This design was run with modified .lib files in place of the original ASAP7 PDK's. Gate delays, capacitances and power were changed (see the excerpt below), so these are not the results of the original ASAP7. The PDK's .lef, .gds and wire RC files are unchanged.

==> src/rtl/decoder_arb_pkg.sv <==
`default_nettype none
// ============================================================================
// Module      : decoder_arb_pkg
// Description : Shared sizes, FSM state type and helpers for decoder_rr_arbiter
// Revision    : 1.0 - initial release
// ============================================================================
package decoder_arb_pkg;

    localparam int NUM_REQ = 8;
    localparam int ID_W    = 3;

    typedef enum logic [1:0] {
        IDLE   = 2'd0,
        SETUP  = 2'd1,
        ACTIVE = 2'd2,
        GUARD  = 2'd3
    } state_t;

    function automatic int max3(input int a, input int b, input int c);
        int m;
        m = (a > b) ? a : b;
        return (m > c) ? m : c;
    endfunction

endpackage
`default_nettype wire

==> src/rtl/rr_picker.sv <==
`default_nettype none
// ============================================================================
// Module      : rr_picker
// Description : Rotating-priority search: first eligible index at or after ptr
// Revision    : 1.0 - initial release
// ============================================================================
module rr_picker
    import decoder_arb_pkg::*;
(
    input  logic [NUM_REQ-1:0] eligible_i,
    input  logic [ID_W-1:0]    ptr_i,
    output logic               found_o,
    output logic [ID_W-1:0]    id_o
);

    logic [ID_W-1:0] idx;

    // Scan from the farthest offset down so the nearest eligible index wins.
    always_comb begin
        found_o = 1'b0;
        id_o    = '0;
        idx     = '0;
        for (int k = NUM_REQ - 1; k >= 0; k--) begin
            idx = ptr_i + ID_W'(k);
            if (eligible_i[idx]) begin
                found_o = 1'b1;
                id_o    = idx;
            end
        end
    end

endmodule
`default_nettype wire

==> src/rtl/decoder_rr_arbiter.sv <==
`default_nettype none
// ============================================================================
// Module      : decoder_rr_arbiter
// Description : Round-robin owner of a 74138-style 3-to-8 chip-select decoder
// Revision    : 1.0 - initial release
// ============================================================================
module decoder_rr_arbiter
    import decoder_arb_pkg::*;
#(
    parameter int SETUP_CYCLES = 1,
    parameter int MAX_HOLD     = 16,
    parameter int GUARD_CYCLES = 1
) (
    input  logic               clk_i,
    input  logic               rst_n_i,
    input  logic [NUM_REQ-1:0] req_i,
    input  logic [NUM_REQ-1:0] mask_i,
    output logic               select_a_o,
    output logic               select_b_o,
    output logic               select_c_o,
    output logic               g1_en_o,
    output logic               g2a_en_n_o,
    output logic               g2b_en_n_o,
    output logic [NUM_REQ-1:0] gnt_o,
    output logic [ID_W-1:0]    gnt_id_o,
    output logic               busy_o,
    output logic               timeout_o
);

    localparam int CNT_W = $clog2(max3(SETUP_CYCLES, MAX_HOLD, GUARD_CYCLES)) + 1;

    state_t               state_q, state_d;
    logic [CNT_W-1:0]     cnt_q, cnt_d;
    logic [ID_W-1:0]      id_q, id_d;
    logic [ID_W-1:0]      ptr_q, ptr_d;
    logic                 en_q, en_d;
    logic [NUM_REQ-1:0]   gnt_q, gnt_d;
    logic                 busy_q, busy_d;
    logic                 timeout_q, timeout_d;

    logic [NUM_REQ-1:0]   eligible;
    logic                 pick_found;
    logic [ID_W-1:0]      pick_id;

    assign eligible = req_i & ~mask_i;

    rr_picker u_picker (
        .eligible_i (eligible),
        .ptr_i      (ptr_q),
        .found_o    (pick_found),
        .id_o       (pick_id)
    );

    always_comb begin
        state_d   = state_q;
        cnt_d     = cnt_q + CNT_W'(1);
        id_d      = id_q;
        ptr_d     = ptr_q;
        timeout_d = 1'b0;
        case (state_q)
            IDLE: begin
                cnt_d = '0;
                if (pick_found) begin
                    id_d    = pick_id;
                    state_d = SETUP;
                end
            end
            SETUP: begin
                if (!eligible[id_q]) begin
                    state_d = GUARD;
                    cnt_d   = '0;
                    ptr_d   = id_q + ID_W'(1);
                end else if (cnt_q == CNT_W'(SETUP_CYCLES - 1)) begin
                    state_d = ACTIVE;
                    cnt_d   = '0;
                    ptr_d   = id_q + ID_W'(1);
                end
            end
            ACTIVE: begin
                // A dropped request takes precedence over hold expiry: no timeout.
                if (!eligible[id_q]) begin
                    state_d = GUARD;
                    cnt_d   = '0;
                    ptr_d   = id_q + ID_W'(1);
                end else if (cnt_q == CNT_W'(MAX_HOLD - 1)) begin
                    state_d   = GUARD;
                    cnt_d     = '0;
                    ptr_d     = id_q + ID_W'(1);
                    timeout_d = 1'b1;
                end
            end
            GUARD: begin
                if (cnt_q == CNT_W'(GUARD_CYCLES - 1)) begin
                    state_d = IDLE;
                    cnt_d   = '0;
                end
            end
            default: begin
                state_d = IDLE;
                cnt_d   = '0;
            end
        endcase

        en_d   = (state_d == ACTIVE);
        gnt_d  = en_d ? (NUM_REQ'(1) << id_d) : '0;
        busy_d = (state_d != IDLE);
    end

    always_ff @(posedge clk_i or negedge rst_n_i) begin
        if (!rst_n_i) begin
            state_q   <= IDLE;
            cnt_q     <= '0;
            id_q      <= '0;
            ptr_q     <= '0;
            en_q      <= 1'b0;
            gnt_q     <= '0;
            busy_q    <= 1'b0;
            timeout_q <= 1'b0;
        end else begin
            state_q   <= state_d;
            cnt_q     <= cnt_d;
            id_q      <= id_d;
            ptr_q     <= ptr_d;
            en_q      <= en_d;
            gnt_q     <= gnt_d;
            busy_q    <= busy_d;
            timeout_q <= timeout_d;
        end
    end

    assign select_a_o = id_q[0];
    assign select_b_o = id_q[1];
    assign select_c_o = id_q[2];
    assign g1_en_o    = en_q;
    assign g2a_en_n_o = ~en_q;
    assign g2b_en_n_o = ~en_q;
    assign gnt_o      = gnt_q;
    assign gnt_id_o   = id_q;
    assign busy_o     = busy_q;
    assign timeout_o  = timeout_q;

endmodule
`default_nettype wire

==> config.mk <==
export PLATFORM = asap7
export DESIGN_NAME = decoder_rr_arbiter
export DESIGN_NICKNAME = d
export VERILOG_FILES = /design/src/rtl/decoder_arb_pkg.sv /design/src/rtl/rr_picker.sv /design/src/rtl/decoder_rr_arbiter.sv
export SDC_FILE = /design/constraint.sdc
export NUM_CORES = 1
export LEC_CHECK = 0
export BUFFER_PORTS_ARGS = -buffer_cell BUFx3_ASAP7_75t_R
export CAP_MARGIN = 10
export CORE_ASPECT_RATIO = 1.1
export CORE_MARGIN = 0.75
export CORE_UTILIZATION = 50
export CORNER = WC
export CTS_CLUSTER_DIAMETER = 50
export DETAILED_ROUTE_END_ITERATION = 8
export PLACE_DENSITY = 0.73
export SYNTH_ARGS = -nofsm -noshare
export SYNTH_HDL_FRONTEND = slang
export SYNTH_SLANG_ARGS = --single-unit
export TNS_END_PERCENT = 100
export WC_NLDM_LIB_FILES = /design/modified/asap7sc7p5t_AO_RVT_SS_nldm_211120.lib /design/modified/asap7sc7p5t_INVBUF_RVT_SS_nldm_220122.lib /design/modified/asap7sc7p5t_OA_RVT_SS_nldm_211120.lib /design/modified/asap7sc7p5t_SIMPLE_RVT_SS_nldm_211120.lib /design/modified/asap7sc7p5t_SEQ_RVT_SS_nldm_220123.lib
==> constraint.sdc <==
# times in ps, capacitances in fF
create_clock -name clk_i -period 440 [get_ports clk_i]
set_clock_uncertainty 20 [all_clocks]
set_input_delay 132 -clock clk_i [delete_from_list [all_inputs] [get_ports clk_i]]
set_output_delay 132 -clock clk_i [all_outputs]
set_load 1 [all_outputs]
==> asap7_excerpts/config.mk <==
# Some lines of asap7/config.mk
# A value set with ?= is a default, which the design's own settings replace.
export DONT_USE_CELLS          = *x1p*_ASAP7* *xp*_ASAP7*
export DONT_USE_CELLS          += SDF* ICG*
export IO_PLACER_H             ?= M4
export IO_PLACER_V             ?= M5
export MIN_ROUTING_LAYER       ?= M2
export MIN_CLK_ROUTING_LAYER   ?= M4
export MAX_ROUTING_LAYER       ?= M7
==> asap7_excerpts/tech.lef <==
# Some lines of asap7/lef/asap7_tech_1x_201209.lef
LAYER M1
  TYPE ROUTING ;
  DIRECTION VERTICAL ;
  PITCH 0.036 ;
  WIDTH 0.018 ;
END M1
LAYER M2
  TYPE ROUTING ;
  DIRECTION HORIZONTAL ;
  WIDTH 0.018 ;
  PITCH 0.045 0.036 ;
END M2
LAYER M3
  TYPE ROUTING ;
  DIRECTION VERTICAL ;
  PITCH 0.036 ;
  WIDTH 0.018 ;
END M3
LAYER M4
  TYPE ROUTING ;
  DIRECTION HORIZONTAL ;
  PITCH 0.048 ;
  WIDTH 0.024 ;
END M4
LAYER M5
  TYPE ROUTING ;
  DIRECTION VERTICAL ;
  PITCH 0.048 ;
  WIDTH 0.024 ;
END M5
LAYER M6
  TYPE ROUTING ;
  DIRECTION HORIZONTAL ;
  PITCH 0.064 ;
  WIDTH 0.032 ;
END M6
LAYER M7
  TYPE ROUTING ;
  DIRECTION VERTICAL ;
  PITCH 0.064 ;
  WIDTH 0.032 ;
  TYPE ROUTING ;
  DIRECTION VERTICAL ;
END M7
# Some lines of asap7/lef/asap7sc7p5t_28_R_1x_220121a.lef
SITE asap7sc7p5t
  CLASS CORE ;
  SIZE 0.054 BY 0.270 ;
END asap7sc7p5t
==> asap7_excerpts/setRC.tcl <==
# Some lines of asap7/setRC.tcl
# kohm/um and fF/um, for estimates until the routed wires are extracted.
set_layer_rc -layer M2 -resistance 4.62311E-02 -capacitance 1.84542E-01
set_layer_rc -layer M3 -resistance 3.63251E-02 -capacitance 1.53955E-01
set_layer_rc -layer M4 -resistance 2.03083E-02 -capacitance 1.89434E-01
set_layer_rc -layer M5 -resistance 1.93005E-02 -capacitance 1.71593E-01
set_layer_rc -layer M6 -resistance 1.18619E-02 -capacitance 1.76146E-01
set_layer_rc -layer M7 -resistance 1.25311E-02 -capacitance 1.47030E-01
set_wire_rc -signal -resistance 3.23151E-02 -capacitance 1.73323E-01
set_wire_rc -clock -resistance 5.13971E-02 -capacitance 1.44549E-01
==> asap7_excerpts/modified/cells.lib <==
/* Modified .lib (not the original ASAP7 values) */
/* Excerpt of the modified library that the flow read. Cells: for some kinds of gate, the type with
   the most total area after synthesis. Some cells of the worst setup path after synthesis are
   included. Some of that path's arcs have their delay table, with only the index points near the
   path's slews and loads. Where several tables fit an arc's edges, the slowest sets its delay;
   tables that set no delay on this path are left out. Further tables are examples, with their first
   few index points only. All files have the units and conditions of the first. Everything else is
   left out. */
/* /design/modified/asap7sc7p5t_AO_RVT_SS_nldm_211120.lib (modified) */
library (asap7sc7p5t_AO_RVT_SS_nldm_211120) {
  delay_model : table_lookup;
  capacitive_load_unit (1,ff);
  leakage_power_unit : "1pW";
  time_unit : "1ps";
  voltage_unit : "1V";
  nom_voltage : 0.63;
  lu_table_template (delay_template_7x7_x1) {
    variable_1 : input_net_transition;
    variable_2 : total_output_net_capacitance;
  }
  cell (AO21x1_ASAP7_75t_R) {
    area : 0.08748;
    leakage_power () {
      value : 909.475;
    }
    pin (Y) {
      direction : output;
      function : "(A1 * A2) + (B)";
    }
    pin (A1) {
      direction : input;
      capacitance : 0.519651;
      rise_capacitance : 0.519651;
      fall_capacitance : 0.512131;
    }
    pin (A2) {
      direction : input;
      capacitance : 0.533535;
      rise_capacitance : 0.533294;
      fall_capacitance : 0.533535;
    }
    pin (B) {
      direction : input;
      capacitance : 0.534432;
      rise_capacitance : 0.530594;
      fall_capacitance : 0.534432;
    }
  }
  cell (AO222x2_ASAP7_75t_R) {
    area : 0.17496;
    pin (Y) {
      direction : output;
      function : "(A1 * A2) + (B1 * B2) + (C1 * C2)";
      timing () {
        related_pin : "A2";
        timing_sense : positive_unate;
        timing_type : combinational;
        when : "(A1 * B1 * !B2 * !C1 * !C2)";
        cell_rise (delay_template_7x7_x1) {
          index_1 ("20, 40, 80");
          index_2 ("1.44, 2.88");
          values ( \
            "22.193, 25.5543", \
            "24.9896, 28.3357", \
            "29.9939, 33.3755" \
          );
        }
      }
    }
    pin (A1) {
      direction : input;
      capacitance : 0.510932;
      rise_capacitance : 0.506967;
      fall_capacitance : 0.510932;
    }
    pin (A2) {
      direction : input;
      capacitance : 0.480802;
      rise_capacitance : 0.480802;
      fall_capacitance : 0.47975;
    }
    pin (B1) {
      direction : input;
      capacitance : 0.507829;
      rise_capacitance : 0.503354;
      fall_capacitance : 0.507829;
    }
    pin (B2) {
      direction : input;
      capacitance : 0.464844;
      rise_capacitance : 0.464844;
      fall_capacitance : 0.46305;
    }
    pin (C1) {
      direction : input;
      capacitance : 0.552921;
      rise_capacitance : 0.552921;
      fall_capacitance : 0.551922;
    }
    pin (C2) {
      direction : input;
      capacitance : 0.509119;
      rise_capacitance : 0.509119;
      fall_capacitance : 0.503599;
    }
  }
}
/* /design/modified/asap7sc7p5t_INVBUF_RVT_SS_nldm_220122.lib (modified) */
library (asap7sc7p5t_INVBUF_RVT_SS_nldm_211120) {
  lu_table_template (delay_template_7x7_x1) {
    variable_1 : input_net_transition;
    variable_2 : total_output_net_capacitance;
  }
  cell (BUFx12f_ASAP7_75t_R) {
    area : 0.26244;
    leakage_power () {
      value : 6562.93;
    }
    pin (Y) {
      direction : output;
      function : "A";
    }
    pin (A) {
      direction : input;
      capacitance : 2.41513;
      rise_capacitance : 2.41513;
      fall_capacitance : 2.41405;
    }
  }
  cell (BUFx6f_ASAP7_75t_R) {
    area : 0.1458;
    pin (Y) {
      direction : output;
      function : "A";
      timing () {
        related_pin : "A";
        timing_sense : positive_unate;
        timing_type : combinational;
        cell_fall (delay_template_7x7_x1) {
          index_1 ("80, 160");
          index_2 ("2.88, 5.76");
          values ( \
            "41.2386, 44.5359", \
            "53.2678, 56.9108" \
          );
        }
      }
    }
    pin (A) {
      direction : input;
      capacitance : 1.24236;
      rise_capacitance : 1.24236;
      fall_capacitance : 1.241;
    }
  }
  cell (INVx1_ASAP7_75t_R) {
    area : 0.04374;
    leakage_power () {
      value : 403.08;
    }
    pin (Y) {
      direction : output;
      function : "!A";
    }
    pin (A) {
      direction : input;
      capacitance : 0.596129;
      rise_capacitance : 0.596129;
      fall_capacitance : 0.595455;
    }
  }
  cell (INVx4_ASAP7_75t_R) {
    area : 0.08748;
    pin (Y) {
      direction : output;
      function : "!A";
      timing () {
        related_pin : "A";
        timing_sense : negative_unate;
        timing_type : combinational;
        cell_rise (delay_template_7x7_x1) {
          index_1 ("20, 40");
          index_2 ("2.88, 5.76");
          values ( \
            "8.12756, 10.9104", \
            "10.7601, 14.5928" \
          );
        }
      }
    }
    pin (A) {
      direction : input;
      capacitance : 2.23607;
      rise_capacitance : 2.23607;
      fall_capacitance : 2.2341;
    }
  }
}
/* /design/modified/asap7sc7p5t_OA_RVT_SS_nldm_211120.lib (modified) */
library (asap7sc7p5t_OA_RVT_SS_nldm_211120) {
  lu_table_template (delay_template_7x7_x1) {
    variable_1 : input_net_transition;
    variable_2 : total_output_net_capacitance;
  }
  cell (OAI21x1_ASAP7_75t_R) {
    area : 0.11664;
    leakage_power () {
      value : 1603.74;
    }
    pin (Y) {
      direction : output;
      function : "(!A1 * !A2) + (!B)";
      timing () {
        related_pin : "A1";
        timing_sense : negative_unate;
        timing_type : combinational;
        cell_rise (delay_template_7x7_x1) {
          index_1 ("20, 40");
          index_2 ("2.88, 5.76");
          values ( \
            "18.7634, 29.0113", \
            "22.188, 32.5121" \
          );
        }
      }
    }
    pin (A1) {
      direction : input;
      capacitance : 1.00768;
      rise_capacitance : 1.00768;
      fall_capacitance : 0.99811;
    }
    pin (A2) {
      direction : input;
      capacitance : 0.85688;
      rise_capacitance : 0.85688;
      fall_capacitance : 0.855049;
    }
    pin (B) {
      direction : input;
      capacitance : 1.14421;
      rise_capacitance : 1.14331;
      fall_capacitance : 1.14421;
    }
  }
}
/* /design/modified/asap7sc7p5t_SIMPLE_RVT_SS_nldm_211120.lib (modified) */
library (asap7sc7p5t_SIMPLE_RVT_SS_nldm_211120) {
  lu_table_template (delay_template_7x7_x1) {
    variable_1 : input_net_transition;
    variable_2 : total_output_net_capacitance;
  }
  power_lut_template (power_template_7x7_x1) {
    variable_1 : input_transition_time;
    variable_2 : total_output_net_capacitance;
  }
  cell (AND3x1_ASAP7_75t_R) {
    area : 0.08748;
    leakage_power () {
      value : 1537.96;
    }
    pin (Y) {
      direction : output;
      function : "(A * B * C)";
      internal_power () {
        related_pin : "C";
        rise_power (power_template_7x7_x1) {
          index_1 ("5, 10, 20");
          index_2 ("0.72, 1.44, 2.88");
          values ( \
            "0.142157, 0.14744, 0.152871", \
            "0.138764, 0.14393, 0.149356", \
            "0.134039, 0.138877, 0.144187" \
          );
        }
      }
    }
    pin (A) {
      direction : input;
      capacitance : 0.521235;
      rise_capacitance : 0.519694;
      fall_capacitance : 0.521235;
    }
    pin (B) {
      direction : input;
      capacitance : 0.485576;
      rise_capacitance : 0.485576;
      fall_capacitance : 0.476885;
    }
    pin (C) {
      direction : input;
      capacitance : 0.484826;
      rise_capacitance : 0.484826;
      fall_capacitance : 0.474455;
    }
  }
  cell (AND3x2_ASAP7_75t_R) {
    area : 0.10206;
    pin (Y) {
      direction : output;
      function : "(A * B * C)";
      timing () {
        related_pin : "B";
        timing_sense : positive_unate;
        timing_type : combinational;
        cell_rise (delay_template_7x7_x1) {
          index_1 ("5, 10, 20");
          index_2 ("1.44, 2.88, 5.76");
          values ( \
            "26.7922, 31.1578, 38.4773", \
            "27.6531, 32.0338, 39.3348", \
            "29.2434, 33.6252, 40.9222" \
          );
        }
      }
    }
    pin (A) {
      direction : input;
      capacitance : 0.520665;
      rise_capacitance : 0.520501;
      fall_capacitance : 0.520665;
    }
    pin (B) {
      direction : input;
      capacitance : 0.484008;
      rise_capacitance : 0.484008;
      fall_capacitance : 0.474965;
    }
    pin (C) {
      direction : input;
      capacitance : 0.515111;
      rise_capacitance : 0.515111;
      fall_capacitance : 0.505053;
    }
  }
  cell (NAND2x1_ASAP7_75t_R) {
    area : 0.08748;
    leakage_power () {
      value : 560.945;
    }
    pin (Y) {
      direction : output;
      function : "(!A) + (!B)";
      timing () {
        related_pin : "A";
        timing_sense : negative_unate;
        timing_type : combinational;
        cell_rise (delay_template_7x7_x1) {
          index_1 ("5, 10, 20");
          index_2 ("0.72, 1.44, 2.88");
          values ( \
            "8.15195, 10.7368, 15.7976", \
            "9.04738, 11.6544, 16.7363", \
            "10.974, 13.5652, 18.6472" \
          );
        }
      }
    }
    pin (A) {
      direction : input;
      capacitance : 0.961895;
      rise_capacitance : 0.961895;
      fall_capacitance : 0.928117;
    }
    pin (B) {
      direction : input;
      capacitance : 0.961422;
      rise_capacitance : 0.961326;
      fall_capacitance : 0.961422;
    }
  }
  cell (NOR2x1_ASAP7_75t_R) {
    area : 0.08748;
    leakage_power () {
      value : 811.518;
    }
    pin (Y) {
      direction : output;
      function : "(!A * !B)";
    }
    pin (A) {
      direction : input;
      capacitance : 1.04363;
      rise_capacitance : 1.01353;
      fall_capacitance : 1.04363;
    }
    pin (B) {
      direction : input;
      capacitance : 1.06078;
      rise_capacitance : 1.06078;
      fall_capacitance : 1.05886;
    }
  }
  cell (NOR2x2_ASAP7_75t_R) {
    area : 0.1458;
    pin (Y) {
      direction : output;
      function : "(!A * !B)";
      timing () {
        related_pin : "A";
        timing_sense : negative_unate;
        timing_type : combinational;
        cell_fall (delay_template_7x7_x1) {
          index_1 ("10, 20");
          index_2 ("2.88, 5.76");
          values ( \
            "15.7628, 22.2724", \
            "19.1338, 25.6331" \
          );
        }
      }
    }
    pin (A) {
      direction : input;
      capacitance : 2.00924;
      rise_capacitance : 1.95198;
      fall_capacitance : 2.00924;
    }
    pin (B) {
      direction : input;
      capacitance : 2.13921;
      rise_capacitance : 2.13921;
      fall_capacitance : 2.13642;
    }
  }
  cell (OR3x1_ASAP7_75t_R) {
    area : 0.08748;
    leakage_power () {
      value : 600.87;
    }
    pin (Y) {
      direction : output;
      function : "(A) + (B) + (C)";
      internal_power () {
        related_pin : "C";
        rise_power (power_template_7x7_x1) {
          index_1 ("5, 10, 20");
          index_2 ("0.72, 1.44");
          values ( \
            "0.0929226, 0.0962555", \
            "0.0910653, 0.0943993", \
            "0.0865104, 0.0893167" \
          );
        }
      }
    }
    pin (A) {
      direction : input;
      capacitance : 0.527212;
      rise_capacitance : 0.527212;
      fall_capacitance : 0.526501;
    }
    pin (B) {
      direction : input;
      capacitance : 0.490467;
      rise_capacitance : 0.484137;
      fall_capacitance : 0.490467;
    }
    pin (C) {
      direction : input;
      capacitance : 0.490967;
      rise_capacitance : 0.48239;
      fall_capacitance : 0.490967;
    }
  }
  cell (OR4x1_ASAP7_75t_R) {
    area : 0.10206;
    pin (Y) {
      direction : output;
      function : "(A) + (B) + (C) + (D)";
      timing () {
        related_pin : "B";
        timing_sense : positive_unate;
        timing_type : combinational;
        cell_fall (delay_template_7x7_x1) {
          index_1 ("5, 10");
          index_2 ("0.72, 1.44, 2.88");
          values ( \
            "47.698, 53.3069, 62.3009", \
            "48.4694, 54.093, 63.0733" \
          );
        }
      }
    }
    pin (A) {
      direction : input;
      capacitance : 0.531828;
      rise_capacitance : 0.531828;
      fall_capacitance : 0.529123;
    }
    pin (B) {
      direction : input;
      capacitance : 0.489485;
      rise_capacitance : 0.483342;
      fall_capacitance : 0.489485;
    }
    pin (C) {
      direction : input;
      capacitance : 0.485619;
      rise_capacitance : 0.478029;
      fall_capacitance : 0.485619;
    }
    pin (D) {
      direction : input;
      capacitance : 0.503948;
      rise_capacitance : 0.494679;
      fall_capacitance : 0.503948;
    }
  }
  cell (TIEHIx1_ASAP7_75t_R) {
    area : 0.04374;
    leakage_power () {
      value : 0.530404;
    }
    pin (H) {
      direction : output;
      function : "1";
    }
  }
  cell (XNOR2x2_ASAP7_75t_R) {
    area : 0.16038;
    leakage_power () {
      value : 2066.37;
    }
    pin (Y) {
      direction : output;
      function : "(A * B) + (!A * !B)";
      timing () {
        related_pin : "A";
        timing_sense : positive_unate;
        timing_type : combinational;
        when : "B";
        cell_rise (delay_template_7x7_x1) {
          index_1 ("5, 10, 20");
          index_2 ("1.44, 2.88, 5.76");
          values ( \
            "30.6146, 36.2645, 46.0266", \
            "31.8851, 37.5371, 47.3001", \
            "34.3892, 40.0308, 49.7969" \
          );
        }
      }
    }
    pin (A) {
      direction : input;
      capacitance : 0.830016;
      rise_capacitance : 0.829267;
      fall_capacitance : 0.830016;
    }
    pin (B) {
      direction : input;
      capacitance : 0.790088;
      rise_capacitance : 0.790088;
      fall_capacitance : 0.711756;
    }
  }
}
/* /design/modified/asap7sc7p5t_SEQ_RVT_SS_nldm_220123.lib (modified) */
library (asap7sc7p5t_SEQ_RVT_SS_nldm_220123) {
  lu_table_template (delay_template_7x7) {
    variable_1 : input_net_transition;
    variable_2 : total_output_net_capacitance;
  }
  power_lut_template (passive_power_template_7x1) {
    variable_1 : input_transition_time;
  }
  cell (DFFASRHQNx1_ASAP7_75t_R) {
    area : 0.37908;
    leakage_power () {
      value : 2002.19;
    }
    pin (QN) {
      direction : output;
      function : "IQN";
      timing () {
        related_pin : "CLK";
        timing_sense : non_unate;
        timing_type : rising_edge;
        cell_fall (delay_template_7x7) {
          index_1 ("5, 10");
          index_2 ("5.76, 11.52");
          values ( \
            "107.022, 135.115", \
            "108.606, 136.73" \
          );
        }
      }
    }
    pin (CLK) {
      direction : input;
      capacitance : 0.373225;
      rise_capacitance : 0.373225;
      fall_capacitance : 0.372721;
      internal_power () {
        when : "(!D * !RESETN * !SETN * !QN)";
        rise_power (passive_power_template_7x1) {
          index_1 ("5, 10");
          values ( \
            "0.233495, 0.231766" \
          );
        }
      }
    }
    pin (D) {
      direction : input;
      capacitance : 0.453917;
      rise_capacitance : 0.453917;
      fall_capacitance : 0.448656;
    }
    pin (RESETN) {
      direction : input;
      capacitance : 0.605461;
      rise_capacitance : 0.605461;
      fall_capacitance : 0.602917;
    }
    pin (SETN) {
      direction : input;
      capacitance : 0.882713;
      rise_capacitance : 0.882713;
      fall_capacitance : 0.882274;
    }
    ff (IQN,IQNN) {
      clear : "!SETN";
      clocked_on : "CLK";
      next_state : "!D";
      preset : "!RESETN";
    }
  }
}
The following results are with the modified .lib, not the original.
* Use of the excerpt's cells after synthesis
Cells by type:
- DFFASRHQNx1 | number 24, area of all instances 9.098 sq um
- AND3x1 | number 26, area of all instances 2.274 sq um
- OR3x1 | number 24, area of all instances 2.100 sq um
- INVx1 | number 36, area of all instances 1.575 sq um
- NAND2x1 | number 18, area of all instances 1.575 sq um
- OAI21x1 | number 10, area of all instances 1.166 sq um
- NOR2x1 | number 12, area of all instances 1.050 sq um
- XNOR2x2 | number 6, area of all instances 0.962 sq um
- AO21x1 | number 9, area of all instances 0.787 sq um
- AND3x2 | number 7, area of all instances 0.714 sq um
- OR4x1 | number 7, area of all instances 0.714 sq um
- AO222x2 | number 3, area of all instances 0.525 sq um
- BUFx12f | number 2, area of all instances 0.525 sq um
- NOR2x2 | number 2, area of all instances 0.292 sq um
- BUFx6f | number 1, area of all instances 0.146 sq um
- INVx4 | number 1, area of all instances 0.087 sq um
- TIEHIx1 | number 1, area of all instances 0.044 sq um
- types not in the excerpt (23) | number 89, area of all instances 9.914 sq um
- all cells | number 278, area of all instances 33.549 sq um

* Worst setup path after synthesis, arc by arc
No wires, ideal clock.
Launch: path type reg-to-reg, clock arrival at the launching flip-flop 0.0 ps
Arcs:
- DFFASRHQNx1 | pins CLK -> QN, edges rise -> fall, input slew 0.0 ps, fanout 6, load 6.84 fF, arc delay 110.7 ps
- BUFx6f | pins A -> Y, edges fall -> fall, input slew 83.2 ps, fanout 10, load 5.65 fF, arc delay 44.9 ps
- AND4x1 | pins D -> Y, edges fall -> fall, input slew 18.0 ps, fanout 2, load 0.91 fF, arc delay 19.2 ps
- OR4x1 | pins B -> Y, edges fall -> fall, input slew 9.7 ps, fanout 4, load 2.85 fF, arc delay 62.9 ps
- OR4x1 | pins D -> Y, edges fall -> fall, input slew 39.1 ps, fanout 3, load 1.98 fF, arc delay 64.8 ps
- OAI21x1 | pins A1 -> Y, edges fall -> rise, input slew 31.4 ps, fanout 8, load 4.72 fF, arc delay 27.3 ps
- AO222x2 | pins A2 -> Y, edges rise -> rise, input slew 44.2 ps, fanout 1, load 1.95 fF, arc delay 26.7 ps
- NOR2x2 | pins A -> Y, edges rise -> fall, input slew 13.5 ps, fanout 5, load 4.14 fF, arc delay 19.8 ps
- INVx4 | pins A -> Y, edges fall -> rise, input slew 26.0 ps, fanout 5, load 2.39 fF, arc delay 8.4 ps
- AND3x2 | pins B -> Y, edges rise -> rise, input slew 9.2 ps, fanout 1, load 0.45 fF, arc delay 24.5 ps
At the end point: data arrival time 409.2 ps, data required time 391.4 ps, setup slack -17.8 ps

The following results are with the modified .lib, not the original.
==> impl_metrics.csv <==
group,metric,value,unit
run_status,status,"finished with violations",
run_status,violations,"negative setup slack",
die,dieArea,93.95,µm²
power,static-leakage-power,312.1,nW
yosys,avgSynthCellArea,0.1207,µm²
worst_setup_path,required,459,ps
die,core_area,65.09,µm²
clocking,cts_max_level,1,
place,dp_hpwl,617.9,µm
worst_setup_path,cp_cell_sequence,"BUFx6f > INVx2 > AND4x1 > OR4x1 > BUFx3 > OAI21x1 > AND4x2 > OA31x2 > AO21x1 > NOR2x2 > INVx4 > AND3x2",
power,p_int,0.0004608,W
clocking,path_clk_slew,54,ps
yosys,dominantRegCellSynth,"DFFASRHQNx1",
worst_setup_path,worstSetupStartpointType,"flip-flop",
detailed_routing,drtIter0Drc,48,
die,initial_core_util,51.55,%
detailed_routing,drt_pre_antenna_iters,3,
detailed_routing,drtAntennaViolNets,0,
die,die_x,9.310,µm
yosys,ys_ff_latch,24,
worst_setup_path,r2r_cells,12,
sta,timing.final.ws_setup,-26.13,ps
power,swShare,37.03,%
grt,grt_first_pass_wirelength,1197,µm
sta,final.period_utilization,105.9,%
final_layout,stdcell_count,441,
sta,finalCriticalPeriod,466.1,ps
power,power_frac_comb,84.6,%
yosys,synthArstFlopShare,100.0,%
grt,overflow,0,
worst_setup_path,crit_type,"flip-flop to flip-flop",
yosys,synth_warnings,1,
final_layout,seqCellArea,9.098,µm²
sta,maxSlewViolCount,0,
yosys,synth_area,33.55,µm²
final_layout,multiInputGateArea,21.68,µm²
power,p_per_area,17050,mW/mm²
worst_setup_path,critPathCaptureType,"flip-flop",
yosys,ys_seq_area_share,27.12,%
worst_setup_path,path_max_fanout,8,
grt,grt_usage,9.845,%
sta,rsz0062_at_grt,"yes",
power,irDropWorstVdd,4.312,mV
place,port_buffers,36,
grt,grt_max_degree,25,
sta,fmax,2.145,GHz
yosys,ys_types,40,
detailed_routing,drc,0,
clocking,cts_hold_buf,0,
final_layout,drive_above_1_share,42.48,%
flow_run,cap_violations,0,
final_layout,fin_nets,398,
detailed_routing,wl,723,µm
clocking,cts.sinks,24,
final_layout,area_growth,28.07,%
sta,finalSetupViolCount,10,
final_layout,final_common_cell,"BUFx3",
detailed_routing,wl_per_cell,1.639,µm
detailed_routing,drt-vias-per-instance,6.469,
place,place_congestion,0.5895,
power,clockPowerShare,3.2,%
die,die_y,10.09,µm
sta,hold_slack,45.35,ps
final_layout,layout_common_cells,"BUFx3, BUFx2, INVx1",
sta,relSlewSlack,73.49,%
grt,first_global_vias,2654,
sta,hold_viol,0,
clocking,clk_path_buf_depth,2,
detailed_routing,vias,2853,
worst_setup_path,arrival,486,ps
clocking,clock_latency,65,ps
clocking,cts_root_buf,"BUFx2",
clocking,cts_tree,"done",
worst_setup_path,slowest_delay,107,ps
die,std_cell_rows,31,
worst_setup_path,critPathSlowestCell,"DFFASRHQNx1",
min_path,min_path_type,"input port to async pin",
power,p_sw,0.0002712,W
final_layout,fillerInstances,381,
sta,worst_pin_slew,84.82,ps
power,seq_power_share,12.2,%
final_layout,num_antenna_cells,0,
sta,tns,-217.7,ps
yosys,synthCells,278,
clocking,cts_buffers,3,
place,place_inst,426,
die,boundaryPins,37,
[timing repair]
action | CTS | global route
setup buffers | 6 | 5
pin swaps | 6 | 4
endpoints found under the setup margin | 10 | 13
resized for setup | 5 | 5
hold endpoints to repair | 0 | 0
[flip-flops by register name, summed over array words and instances (netlist names)]
signal and flops:
busy_o 1, cnt_q 5, g1_en_o 1, gnt_id_o 3, gnt_o 8, ptr_q 3
state_q 2, timeout_o 1
[cells by family (layout without fill, tap and decap cells)]
family	Yosys count	after routing	share of synthesized area, %
other cells	1	24	0.1304
xor+xnor	9	9	4.389
buf+inv	50	128	9.126
flops	24	24	27.12
compound gates	57	57	21.25
simple gates	137	137	37.98
[cell type report]
class                   instances  area share, %
inverters                      39          4.174
clock inverters                 1         0.1697
multi-input cells             203          50.46
tie cells                      24          2.443
well taps                      62          4.208
repair buffers                 85          16.86
clock buffers                   3         0.5090
flip-flops and latches         24          21.17
[per-stage QoR]
step / cell area, µm² / utilization, % / worst slack [ps] / power, W
floorplan: 34.63 / - / -10.47 / 0.0005536
global placement: 41.39 / 63.60 / -27.15 / 0.0006686
detailed placement: 41.39 / 63.60 / -29.43 / 0.0006723
CTS: 42.46 / 65.23 / -26.57 / 0.0007167
global route: 42.97 / 66.02 / -34.76 / 0.0007576
finish: 42.97 / 66.02 / -26.13 / 0.0007324
[final timing paths]
kind	startpoint	endpoint	slack [ps]
max	ptr_q[1]	gnt_o[3]	-26
min	rst_n_i	cnt_q[4]	45
max reg2reg	ptr_q[1]	gnt_o[3]	-26
min reg2reg	cnt_q[2]	cnt_q[2]	59
max in group asynchronous	rst_n_i	gnt_id_o[0]	324
min in group clk_i	cnt_q[2]	cnt_q[2]	59
[power groups by stage]
stage / logic, W / registers, W / clock network, W
finish: 0.000620 / 0.0000890 / 0.0000236
global placement: 0.000577 / 0.0000913 / 0
global route: 0.000642 / 0.0000907 / 0.0000254
floorplan: 0.000463 / 0.0000910 / 0
detailed placement: 0.000581 / 0.0000910 / 0
CTS: 0.000603 / 0.0000899 / 0.0000239
[cell usage after synthesis, drive strengths merged (3+ instances only)]
| library cell | n | area share (%) |
|---|---|---|
| OA21 | 11 | 3.3 |
| OR3 | 24 | 6.3 |
| OA211 | 3 | 1.0 |
| OR4 | 7 | 2.1 |
| AO222 | 3 | 1.6 |
| AND2 | 17 | 4.4 |
| AO21 | 9 | 2.3 |
| INV | 39 | 5.3 |
| AND4 | 10 | 3.0 |
| OAI21 | 10 | 3.5 |
| OR2 | 7 | 1.8 |
| AND3 | 33 | 8.9 |
| AOI21 | 5 | 1.7 |
| AO22 | 4 | 1.6 |
| BUF | 11 | 3.8 |
| OR5 | 3 | 1.0 |
| NOR2 | 14 | 4.0 |
| DFFASRHQN | 24 | 27 |
| XNOR2 | 7 | 3.4 |
| NAND2 | 18 | 4.7 |
[routing by layer]
metal	vias to the layer above	global-route usage [%]	routed length, µm
M5	0	1.935	10
M6	0	0	0
M2	1545	20.22	245
M1	1157	-	-
M7	-	0	0
M3	141	23.52	410
M4	10	1.344	56
[critical path, delay by kind of cell, from the launching register on]
kind	cells	cell delay [ps]
compound gates	3	50
simple gates	5	166
flops	1	107
buf+inv	4	94
Power figures use the tool's default switching activity.
